### config.mk
export PLATFORM = ihp-sg13g2
export DESIGN_NAME = sc_loadscheduler
export DESIGN_NICKNAME = d
export VERILOG_FILES = /design/src/rtl/sc_loadscheduler_pkg.sv /design/src/rtl/sc_tickdivider.sv /design/src/rtl/sc_loadscheduler.sv
export SDC_FILE = /design/constraint.sdc
export NUM_CORES = 1
export LEC_CHECK = 0
export BUFFER_PORTS_ARGS = -buffer_cell sg13g2_buf_2
export CORE_AREA = 25 25 88 91
export CTS_CLUSTER_SIZE = 4
export DETAILED_ROUTE_END_ITERATION = 8
export DIE_AREA = 0 0 113 116
export PLACE_DENSITY = 0.31
export SYNTH_ARGS = -nofsm -noshare
export SYNTH_HDL_FRONTEND = slang
export SYNTH_SLANG_ARGS = --single-unit
export TNS_END_PERCENT = 10
### constraint.sdc
create_clock -name SC_LOADSCHEDULER_CLOCK_50 -period 0.8 [get_ports SC_LOADSCHEDULER_CLOCK_50]
set_input_delay 0.12 -clock SC_LOADSCHEDULER_CLOCK_50 [delete_from_list [all_inputs] [get_ports SC_LOADSCHEDULER_CLOCK_50]]
set_output_delay 0.12 -clock SC_LOADSCHEDULER_CLOCK_50 [all_outputs]
set_load 0.02 [all_outputs]
### src/rtl/sc_loadscheduler_pkg.sv
// Shared types and constants for the load/clear/shift sequencing controller.
package sc_loadscheduler_pkg;

  localparam int unsigned TickDivDefault = 8;

  typedef enum logic [2:0] {
    StIdle       = 3'd0,
    StClearPulse = 3'd1,
    StClearWait  = 3'd2,
    StLoadPulse  = 3'd3,
    StLoadWait   = 3'd4,
    StShiftPulse = 3'd5
  } state_e;

endpackage

### src/rtl/sc_tickdivider.sv
// Scroll tick divider: free-running counter, one-deep pending tick and sticky loss flag.
module sc_tickdivider #(
  parameter int unsigned TickDiv = 8,
  parameter int unsigned Cw      = $clog2(TickDiv)
) (
  input  logic clk_i,
  input  logic rst_ni,
  input  logic enable_i,
  input  logic consume_i,
  input  logic clear_i,
  output logic pending_o,
  output logic tick_lost_o
);

  logic [Cw-1:0] cnt_q, cnt_d;
  logic          pending_q, pending_d;
  logic          lost_q, lost_d;
  logic          tc;

  assign tc = enable_i && (cnt_q == Cw'(TickDiv - 1));

  always_comb begin
    cnt_d     = cnt_q;
    pending_d = pending_q;
    lost_d    = lost_q;
    if (clear_i) begin
      cnt_d     = '0;
      pending_d = 1'b0;
      lost_d    = 1'b0;
    end else begin
      if (enable_i) begin
        cnt_d = tc ? '0 : cnt_q + Cw'(1);
      end
      // A tick landing on the consume edge refills pending instead of being lost.
      if (tc) begin
        pending_d = 1'b1;
        if (pending_q && !consume_i) begin
          lost_d = 1'b1;
        end
      end else if (consume_i) begin
        pending_d = 1'b0;
      end
    end
  end

  always_ff @(posedge clk_i or negedge rst_ni) begin
    if (!rst_ni) begin
      cnt_q     <= '0;
      pending_q <= 1'b0;
      lost_q    <= 1'b0;
    end else begin
      cnt_q     <= cnt_d;
      pending_q <= pending_d;
      lost_q    <= lost_d;
    end
  end

  assign pending_o   = pending_q;
  assign tick_lost_o = lost_q;

endmodule

### src/rtl/sc_loadscheduler.sv
// Merges clear/load requests and scroll ticks into exclusive one-cycle active-low strobes.
module sc_loadscheduler
  import sc_loadscheduler_pkg::*;
#(
  parameter  int unsigned TICK_DIV = TickDivDefault,
  localparam int unsigned CW       = $clog2(TICK_DIV)
) (
  input  logic SC_LOADSCHEDULER_CLOCK_50,
  input  logic SC_LOADSCHEDULER_RESET_InLow,
  input  logic SC_LOADSCHEDULER_clear_InLow,
  input  logic SC_LOADSCHEDULER_load_InLow,
  input  logic SC_LOADSCHEDULER_enable_InHigh,
  output logic SC_LOADSCHEDULER_clear_OutLow,
  output logic SC_LOADSCHEDULER_load_OutLow,
  output logic SC_LOADSCHEDULER_shift_OutLow,
  output logic SC_LOADSCHEDULER_busy_OutHigh,
  output logic SC_LOADSCHEDULER_tickLost_OutHigh
);

  state_e state_q, state_d;
  logic   pending;
  logic   consume;
  logic   clear_evt;

  sc_tickdivider #(
    .TickDiv(TICK_DIV),
    .Cw     (CW)
  ) u_tickdivider (
    .clk_i      (SC_LOADSCHEDULER_CLOCK_50),
    .rst_ni     (SC_LOADSCHEDULER_RESET_InLow),
    .enable_i   (SC_LOADSCHEDULER_enable_InHigh),
    .consume_i  (consume),
    .clear_i    (clear_evt),
    .pending_o  (pending),
    .tick_lost_o(SC_LOADSCHEDULER_tickLost_OutHigh)
  );

  always_ff @(posedge SC_LOADSCHEDULER_CLOCK_50 or negedge SC_LOADSCHEDULER_RESET_InLow) begin
    if (!SC_LOADSCHEDULER_RESET_InLow) begin
      state_q <= StIdle;
    end else begin
      state_q <= state_d;
    end
  end

  always_comb begin
    state_d   = state_q;
    consume   = 1'b0;
    clear_evt = 1'b0;
    unique case (state_q)
      StIdle: begin
        if (!SC_LOADSCHEDULER_clear_InLow) begin
          state_d   = StClearPulse;
          clear_evt = 1'b1;
        end else if (!SC_LOADSCHEDULER_load_InLow) begin
          state_d = StLoadPulse;
        end else if (pending) begin
          state_d = StShiftPulse;
          consume = 1'b1;
        end
      end
      StClearPulse: state_d = StClearWait;
      StClearWait:  if (SC_LOADSCHEDULER_clear_InLow) state_d = StIdle;
      StLoadPulse:  state_d = StLoadWait;
      StLoadWait:   if (SC_LOADSCHEDULER_load_InLow) state_d = StIdle;
      StShiftPulse: state_d = StIdle;
      default:      state_d = StIdle;
    endcase
  end

  always_comb begin
    SC_LOADSCHEDULER_clear_OutLow = (state_q != StClearPulse);
    SC_LOADSCHEDULER_load_OutLow  = (state_q != StLoadPulse);
    SC_LOADSCHEDULER_shift_OutLow = (state_q != StShiftPulse);
    SC_LOADSCHEDULER_busy_OutHigh = (state_q != StIdle);
  end

endmodule
==> results of run 1 <==
-- worst paths after layout --
path,start,to
setup reg to reg,u_tickdivider.cnt_q[0]$_DFFE_PN0P_,u_tickdivider.tick_lost_o$_DFFE_PN0P_
hold / removal,SC_LOADSCHEDULER_enable_InHigh,u_tickdivider.cnt_q[0]$_DFFE_PN0P_
hold reg to reg,u_tickdivider.tick_lost_o$_DFFE_PN0P_,u_tickdivider.tick_lost_o$_DFFE_PN0P_
min in group asynchronous,SC_LOADSCHEDULER_RESET_InLow,u_tickdivider.cnt_q[2]$_DFFE_PN0P_
max in group asynchronous,SC_LOADSCHEDULER_RESET_InLow,state_q[2]$_DFFE_PN0P_
setup / recovery,state_q[2]$_DFFE_PN0P_,SC_LOADSCHEDULER_load_OutLow
-- through the flow --
stage,setup WS (ps),hold WS (ps),utilization (%)
2_1_floorplan,100.3,217.0,-
3_3_place_gp,92.22,305.5,20.27
3_5_place_dp,98.67,294.4,20.27
4_1_cts,2.213,162.7,21.86
5_1_grt,-55.67,173.7,22.44
6_report,14.84,167.6,22.44
-- cell type report --
type | instances | area [um2] | area share [%]
Timing Repair Buffer | 15 | 157.9 | 17.54
Multi-Input combinational cell | 30 | 299.4 | 33.27
Inverter | 3 | 18.14 | 2.016
Sequential cell | 8 | 397.4 | 44.15
Clock buffer | 3 | 27.22 | 3.024
-- worst min-delay path, cell delays in order --
cell and delay (ps):
buf_2 70, xnor2_1 70, nor2_1 30
-- repair_timing --
| action | CTS | global route |
|---|---|---|
| pin swaps | 1 | 1 |
| cloned | 0 | 0 |
| endpoints found under the setup margin | 4 | 5 |
| resized for setup | 5 | 2 |
| setup buffers | 2 | 1 |
-- logic make-up after synthesis --
kind of cell | count (synthesis)
compound gates | 5
xor+xnor | 3
buf+inv | 3
flops | 8
simple gates | 22
-- state kept, by name, indices dropped and copies added (netlist names) --
register and cells:
state_q 3, u_tickdivider.cnt_q 3, u_tickdivider.pending_o 1, u_tickdivider.tick_lost_o 1
-- layer usage --
layer / GRT usage (%) / up-vias
Metal5: 0 / -
Metal2: 3.797 / 143
Metal1: - / 185
Metal4: 0 / 0
Metal3: 3.080 / 0
-- power breakdown --
part	internal, mW	switching (mW)
Sequential	0.759	0.0918
Clock	0.0741	0.0827
Combinational	0.281	0.252
Total	1.11	0.426
-- cells in the final DEF, fill, tap and decap left out --
| cell | instances |
|---|---|
| dfrbpq_1 | 5 |
| a21oi_1 | 2 |
| buf_1 | 4 |
| nand3b_1 | 2 |
| buf_8 | 2 |
| or2_1 | 1 |
| xnor2_1 | 1 |
| a221oi_1 | 1 |
| xor2_1 | 2 |
| nor3_2 | 1 |
| buf_2 | 12 |
| inv_2 | 1 |
| o21ai_1 | 2 |
| nand4_1 | 1 |
| nor3_1 | 2 |
| nand3_1 | 3 |
| inv_1 | 2 |
| nand2_1 | 4 |
| and4_1 | 1 |
| dfrbpq_2 | 3 |
| nor2_2 | 1 |
| nor2_1 | 6 |
==> impl_metrics.json, run 1 <==
{
  "status": "completed",
  "drt_wl_total_um": 1445,
  "skew_ps": 3.005,
  "synth_fp_nets": 46,
  "critPathKind": "reg2out",
  "ys_types": 18,
  "maxCapViolations": 0,
  "min_period_ps": 785.2,
  "critical_path.cell_chain": "buf_8, nand3b_1, buf_2",
  "synth_flop_cell": "dfrbpq_1",
  "cp.depth": 3,
  "dp.final_hpwl_um": 1204,
  "postCtsHoldBufs": 0,
  "rsz0062_at_grt": "true",
  "period_share_pct": 98.15,
  "finalPower_mw": 1.541,
  "synth_area_per_cell_um2": 17.30,
  "yosysSeqAreaShare_pct": 55.24,
  "fmax_mhz": 1274,
  "rrSetupSlack_ps": 60,
  "fin_cells": 59,
  "tap_cells": 0,
  "synth_xor_area_share_pct": 6.138,
  "fill_cells": 293,
  "grt_pass1_wl_um": 2289,
  "wire_per_inst_um": 24.49,
  "grt_use_total_pct": 1.706,
  "p_leak_nw": 196.7,
  "final-hold-violation-count": 0,
  "dieArea_mm2": 0.01311,
  "placed_cell_area_um2": 812.9,
  "post-synth-top-count-cell": "dfrbpq_1",
  "p_per_area_mw_per_mm2": 1712,
  "startpoint_type": "flop",
  "cts_root_buffer": "buf_2",
  "grt_pass1_vias": 373,
  "ir_worst_vdd_v": 0.003748,
  "drt_iter0_drc": 15,
  "slowest_delay_ps": 200,
  "syn_area_um2": 709.4,
  "yosysTopAreaCell": "dfrbpq_1",
  "drive_above_1_share_pct": 33.90,
  "critPathRequiredTime_ps": 680,
  "metal4_length_um": 0,
  "setup-tns-final_ps": 0,
  "hp-class": "in2reg",
  "wirelength_metal2_um": 761,
  "final_cell_area_um2": 899.9,
  "clock_path_buffers": 2,
  "drc_errors": 0,
  "maxUsedRoutingLayer": "Metal3",
  "crit_path_end_kind": "primary output",
  "antennaDiodeCount": 0,
  "slew_headroom_pct": 94.52,
  "die_x_um": 113,
  "cts_sinks": 8,
  "dr.pass1.iters": 2,
  "synth_compound_area_share_pct": 7.161,
  "antenna_found_initial": 0,
  "dp.cells": 53,
  "grt-ovfl-total": 0,
  "yosys_register_bits": 8,
  "arrival_ps": 670,
  "cts-buffers-inserted": 3,
  "areaGrowthSynthToFinish_pct": 26.85,
  "portBuffers": 9,
  "worst_pin_slew_ps": 137.5,
  "ff2ff_path_depth": 3,
  "clock_latency_ps": 150,
  "die_h_um": 116,
  "path_max_fanout": 4,
  "synth_simple_gate_area_share_pct": 28.90,
  "cts_tree": "built",
  "clk_pin_slew_ps": 50,
  "setup_viol": 0,
  "core-area_mm2": 0.004010,
  "yosysTopAreaCellShare_pct": 55.24,
  "synthCells": 41,
  "drv_fanout": 0,
  "yosys_warnings": 1,
  "initial_core_util_pct": 17.69,
  "wl_metal3_um": 684,
  "viasPerCell": 5.559,
  "synth_mux_area_share_pct": 0,
  "path_buf_inv": 2,
  "crit_family": "flip-flops",
  "min_path_cells": 3,
  "vias": 328,
  "num_rows": 17,
  "crit_slowest_cell": "dfrbpq_2",
  "nNetsFinal": 66,
  "htreeDepth": 1,
  "synth_top_cells_by_count": "dfrbpq_1, nor2_1, nand2_1",
  "place.gp.congestion": 0.4835,
  "synthTopCellsByArea": "dfrbpq_1, nor2_1, nand2_1, xor2_1, nand3_1",
  "io_pins": 10,
  "grt_max_degree": 9,
  "drv_slew": 0,
  "synth_comb_area_leader": "simple AND/OR/NAND/NOR gates",
  "antenna_left": 0
}
No activity file was read; power rests on OpenSTA's default activity.
==> run 2, diff against run 1 <==
==> constraint.sdc (replaced) <==
create_clock -name SC_LOADSCHEDULER_CLOCK_50 -period 0.8 [get_ports SC_LOADSCHEDULER_CLOCK_50]
set_input_delay 0.08 -clock SC_LOADSCHEDULER_CLOCK_50 [delete_from_list [all_inputs] [get_ports SC_LOADSCHEDULER_CLOCK_50]]
set_output_delay 0.08 -clock SC_LOADSCHEDULER_CLOCK_50 [all_outputs]
set_load 0.02 [all_outputs]
==> impl_metrics.json, run 2 (synthesis results as in run 1) <==
{
  "status": "completed",
  "grt-ovfl-total": 0,
  "grt_max_degree": 9,
  "htreeDepth": 1,
  "antenna_left": 0,
  "core-area_mm2": 0.004010,
  "slew_headroom_pct": 94.75,
  "setup-tns-final_ps": 0,
  "cts-buffers-inserted": 3,
  "dr.pass1.iters": 4,
  "placed_cell_area_um2": 812.9,
  "startpoint_type": "flop",
  "reg2reg_from": "state_q[0]$_DFFE_PN0P_",
  "postCtsHoldBufs": 0,
  "fin_cells": 60,
  "p_per_area_mw_per_mm2": 1705,
  "die_x_um": 113,
  "antenna_found_initial": 0,
  "tap_cells": 0,
  "dp_slack_ps": 109.9,
  "drt_iter0_drc": 10,
  "grt_pass1_wl_um": 2232,
  "period_share_pct": 94.93,
  "dp.final_hpwl_um": 1149,
  "final_cell_area_um2": 898.1,
  "skew_ps": 2.915,
  "final_util_pct": 22.40,
  "clock_latency_ps": 150,
  "clock_path_buffers": 2,
  "drc_errors": 0,
  "largest_registers": "state_q: 3 flops, u_tickdivider.cnt_q: 3 flops",
  "critPathKind": "reg2out",
  "critPathLaunch": "state_q[2]$_DFFE_PN0P_",
  "dieArea_mm2": 0.01311,
  "path_max_fanout": 5,
  "place.gp.congestion": 0.4832,
  "crit_path_end_kind": "primary output",
  "clk_pin_slew_ps": 50,
  "mostFrequentLayoutCells": "buf_2, nor2_1, buf_1, dfrbpq_1, nand2_1",
  "setup_viol": 0,
  "vias": 328,
  "wire_per_inst_um": 24.37,
  "final_common_cell": "buf_2",
  "critPathRequiredTime_ps": 720,
  "grt_pass1_vias": 345,
  "min_period_ps": 759.5,
  "hp-class": "in2reg",
  "holdWs_ps": 146.4,
  "io_pins": 10,
  "viasPerCell": 5.467,
  "drv_slew": 0,
  "die_h_um": 116,
  "finalPower_mw": 1.532,
  "antennaDiodeCount": 0,
  "drt_wl_total_um": 1462,
  "cts_sinks": 8,
  "areaGrowthSynthToFinish_pct": 26.60,
  "rsz0062_at_grt": "true",
  "final-hold-violation-count": 0,
  "grt_use_total_pct": 1.644,
  "drv_fanout": 0,
  "cts_root_buffer": "buf_2",
  "num_rows": 17,
  "nNetsFinal": 67,
  "p_leak_nw": 196.8,
  "portBuffers": 9,
  "arrival_ps": 680,
  "fin_ws_ps": 40.52,
  "initial_core_util_pct": 17.69,
  "drive_above_1_share_pct": 33.33,
  "dp.cells": 53,
  "ir_worst_vdd_v": 0.01236,
  "fmax_mhz": 1317,
  "cts_tree": "built",
  "worstHoldStart": "SC_LOADSCHEDULER_enable_InHigh",
  "worst_pin_slew_ps": 131.6,
  "maxCapViolations": 0
}
==> run 2: timing repair <==
item                       CTS  global route
setup buffers                2             2
resized for setup            1             6
pin swaps                    0             2
setup endpoints to repair    1             3
==> run 2: layer usage <==
metal	track usage, %	wire length (um)
Metal5	0	0
Metal4	0	0
Metal3	2.772	666
Metal2	3.903	795
==> run 2: worst max-delay path: stages, from the launching register on <==
cell and delay [ps]:
dfrbpq_2 200, buf_8 80, nand3b_1 120, buf_2 130
==> run 2: worst paths after layout <==
check / end / slack (ps) / depth (start not counted)
max reg2reg: state_q[2]$_DFFE_PN0P_ / 60 / 4
min reg2reg: u_tickdivider.tick_lost_o$_DFFE_PN0P_ / 320 / 2
max in group asynchronous: state_q[0]$_DFFE_PN0P_ / 590 / 1
max: SC_LOADSCHEDULER_load_OutLow / 40 / 3
min: u_tickdivider.cnt_q[0]$_DFFE_PN0P_ / 150 / 3
min in group asynchronous: u_tickdivider.cnt_q[2]$_DFFE_PN0P_ / 190 / 1
==> run 2: layout make-up <==
| cell class | instances | area (um2) |
|---|---|---|
| fill | 290 | 3112 |
| timing repair buffer | 16 | 156.0 |
| multi-input combinational | 30 | 299.4 |
| inverter | 3 | 18.14 |
| sequential | 8 | 397.4 |
| clock buffer | 3 | 27.22 |
==> run 2: power breakdown <==
part / switching, mW / total (mW) / internal (mW)
Combinational: 0.266 / 0.532 / 0.266
Clock: 0.0834 / 0.158 / 0.0741
Sequential: 0.0829 / 0.842 / 0.759
Total: 0.432 / 1.53 / 1.10
==> run 3, diff against run 2 <==
Settings changed: PLACE_DENSITY 0.31 to 0.3.
Clock period 0.8 ns to 0.84 ns, I/O delays scaled along.
==> impl_metrics.json, run 3 (synthesis results as in run 1) <==
{
  "slowest_delay_ps": 190,
  "swShare_pct": 28.54,
  "worst_pin_slew_ps": 120.9,
  "skew_ps": 0.5085,
  "grt_pass1_wl_um": 2289,
  "grt_use_total_pct": 1.706,
  "clockPowerShare_pct": 11.1,
  "drv_slew": 0,
  "antenna_left": 0,
  "portBuffers": 9,
  "p_int_uw": 976.9,
  "holdWs_ps": 146.1,
  "viasPerCell": 5.579,
  "core-area_mm2": 0.004010,
  "antennaDiodeCount": 0,
  "final-hold-violation-count": 0,
  "postCtsHoldBufs": 0,
  "cts_root_buffer": "buf_2",
  "dr.pass1.iters": 4,
  "largest_registers": "state_q: 3 flops, u_tickdivider.cnt_q: 3 flops",
  "num_rows": 17,
  "critPathRequiredTime_ps": 760,
  "path_max_fanout": 5,
  "die_h_um": 116,
  "arrival_ps": 690,
  "initial_core_util_pct": 17.69,
  "drt_iter0_drc": 21,
  "p_per_area_mw_per_mm2": 1603,
  "clock_path_buffers": 2,
  "io_pins": 10,
  "areaGrowthSynthToFinish_pct": 20.20,
  "htreeDepth": 1,
  "crit_slowest_cell": "dfrbpq_1",
  "critical_path.cell_chain": "buf_2, nand3b_1, buf_2",
  "drt_wl_total_um": 1424,
  "status": "completed",
  "cts_sinks": 8,
  "min_period_ps": 772.0,
  "die_x_um": 113,
  "dieArea_mm2": 0.01311,
  "startpoint_type": "flop",
  "setup_viol": 0,
  "grt-ovfl-total": 0,
  "drv_fanout": 0,
  "drc_errors": 0,
  "p_leak_nw": 197.6,
  "place.gp.congestion": 0.4977,
  "cp_common_cell": "buf_2",
  "wire_per_inst_um": 24.98,
  "nNetsFinal": 64,
  "hp-class": "in2reg",
  "vias": 318,
  "p_switching_uw": 390.2,
  "slew_headroom_pct": 95.18,
  "crit_path_end_kind": "primary output",
  "fin_ws_ps": 67.96,
  "tap_cells": 0,
  "clock_latency_ps": 150,
  "ir_worst_vdd_v": 0.008469,
  "fill_cells": 297,
  "cts-buffers-inserted": 3,
  "dp.final_hpwl_um": 1142,
  "critPathKind": "reg2out",
  "cts_tree": "built",
  "mostFrequentLayoutCells": "buf_2, dfrbpq_1, nor2_1",
  "antenna_found_initial": 0,
  "grt_pass1_vias": 354,
  "period_share_pct": 91.91,
  "maxCapViolations": 0,
  "dp_slack_ps": 141.3,
  "fmax_mhz": 1295,
  "comb_power_share_pct": 31.0,
  "drive_above_1_share_pct": 31.58,
  "grt_max_degree": 9,
  "final_common_cell": "buf_2",
  "power_frac_seq_pct": 57.9,
  "clk_pin_slew_ps": 50
}
run 3: changes by cell type in the layout (fill, tap and decap cells not counted), sizes merged:
cell,previous run,this run
buf,19,16
run 3: path summary, 6_finish.rpt:
path                                                       start                                     to  slack, ps  depth (start not counted)
min                               SC_LOADSCHEDULER_enable_InHigh     u_tickdivider.cnt_q[0]$_DFFE_PN0P_        150                          3
min reg2reg                u_tickdivider.tick_lost_o$_DFFE_PN0P_  u_tickdivider.tick_lost_o$_DFFE_PN0P_        310                          2
max                                       state_q[2]$_DFFE_PN0P_           SC_LOADSCHEDULER_load_OutLow         70                          3
max in group asynchronous           SC_LOADSCHEDULER_RESET_InLow     u_tickdivider.cnt_q[0]$_DFFE_PN0P_        630                          1
min in group asynchronous           SC_LOADSCHEDULER_RESET_InLow                 state_q[0]$_DFFE_PN0P_        190                          1
max reg2reg                               state_q[0]$_DFFE_PN0P_                 state_q[2]$_DFFE_PN0P_         90                          4
run 3: power by group through the flow:
| stage | Combinational, mW | Sequential [mW] | Clock [mW] |
|---|---|---|---|
| global route | 0.484 | 0.804 | 0.182 |
| finish | 0.424 | 0.792 | 0.152 |
| floorplan | 0.248 | 0.795 | 0 |
| detailed placement | 0.409 | 0.793 | 0 |
| global placement | 0.420 | 0.801 | 0 |
| CTS | 0.408 | 0.787 | 0.159 |
run 3: final cells by class:
| type | count | area [um2] | area share [%] |
|---|---|---|---|
| Clock buffer | 3 | 27.22 | 3.191 |
| Inverter | 3 | 18.14 | 2.128 |
| Multi-Input combinational cell | 30 | 299.4 | 35.11 |
| Sequential cell | 8 | 393.7 | 46.17 |
| Timing Repair Buffer | 13 | 114.3 | 13.40 |
run 3: layer usage:
| layer | global-route usage, % | up-vias | wire length, um |
|---|---|---|---|
| Metal2 | 3.903 | 139 | 787 |
| Metal5 | 0 | - | 0 |
| Metal1 | - | 179 | - |
| Metal3 | 2.996 | 0 | 637 |
| Metal4 | 0 | 0 | 0 |
run 3: repair_timing:
| item | CTS | global route |
|---|---|---|
| setup buffers | 0 | 2 |
| endpoints found under the setup margin | 0 | 4 |
| hold endpoints to repair | 0 | 0 |
| resized for setup | 0 | 3 |
run 3: critical path, delay by kind of cell, from the launching register on:
kind | cells | cell delay [ps]
flops | 1 | 190
simple gates | 1 | 120
buf+inv | 2 | 220
run 3: metrics by stage:
| step | cells | power, mW | TNS (ps) | area, um2 | util [%] |
|---|---|---|---|---|---|
| finish | 57 | 1.367 | 0 | 852.8 | 21.27 |
| global route | 57 | 1.470 | -3.695 | 852.8 | 21.27 |
| CTS | 55 | 1.354 | 0 | 832.8 | 20.77 |
| detailed placement | 52 | 1.202 | 0 | 805.6 | 20.09 |
| global placement | 52 | 1.221 | 0 | 805.6 | 20.09 |
| floorplan | 41 | 1.043 | 0 | 709.4 | - |
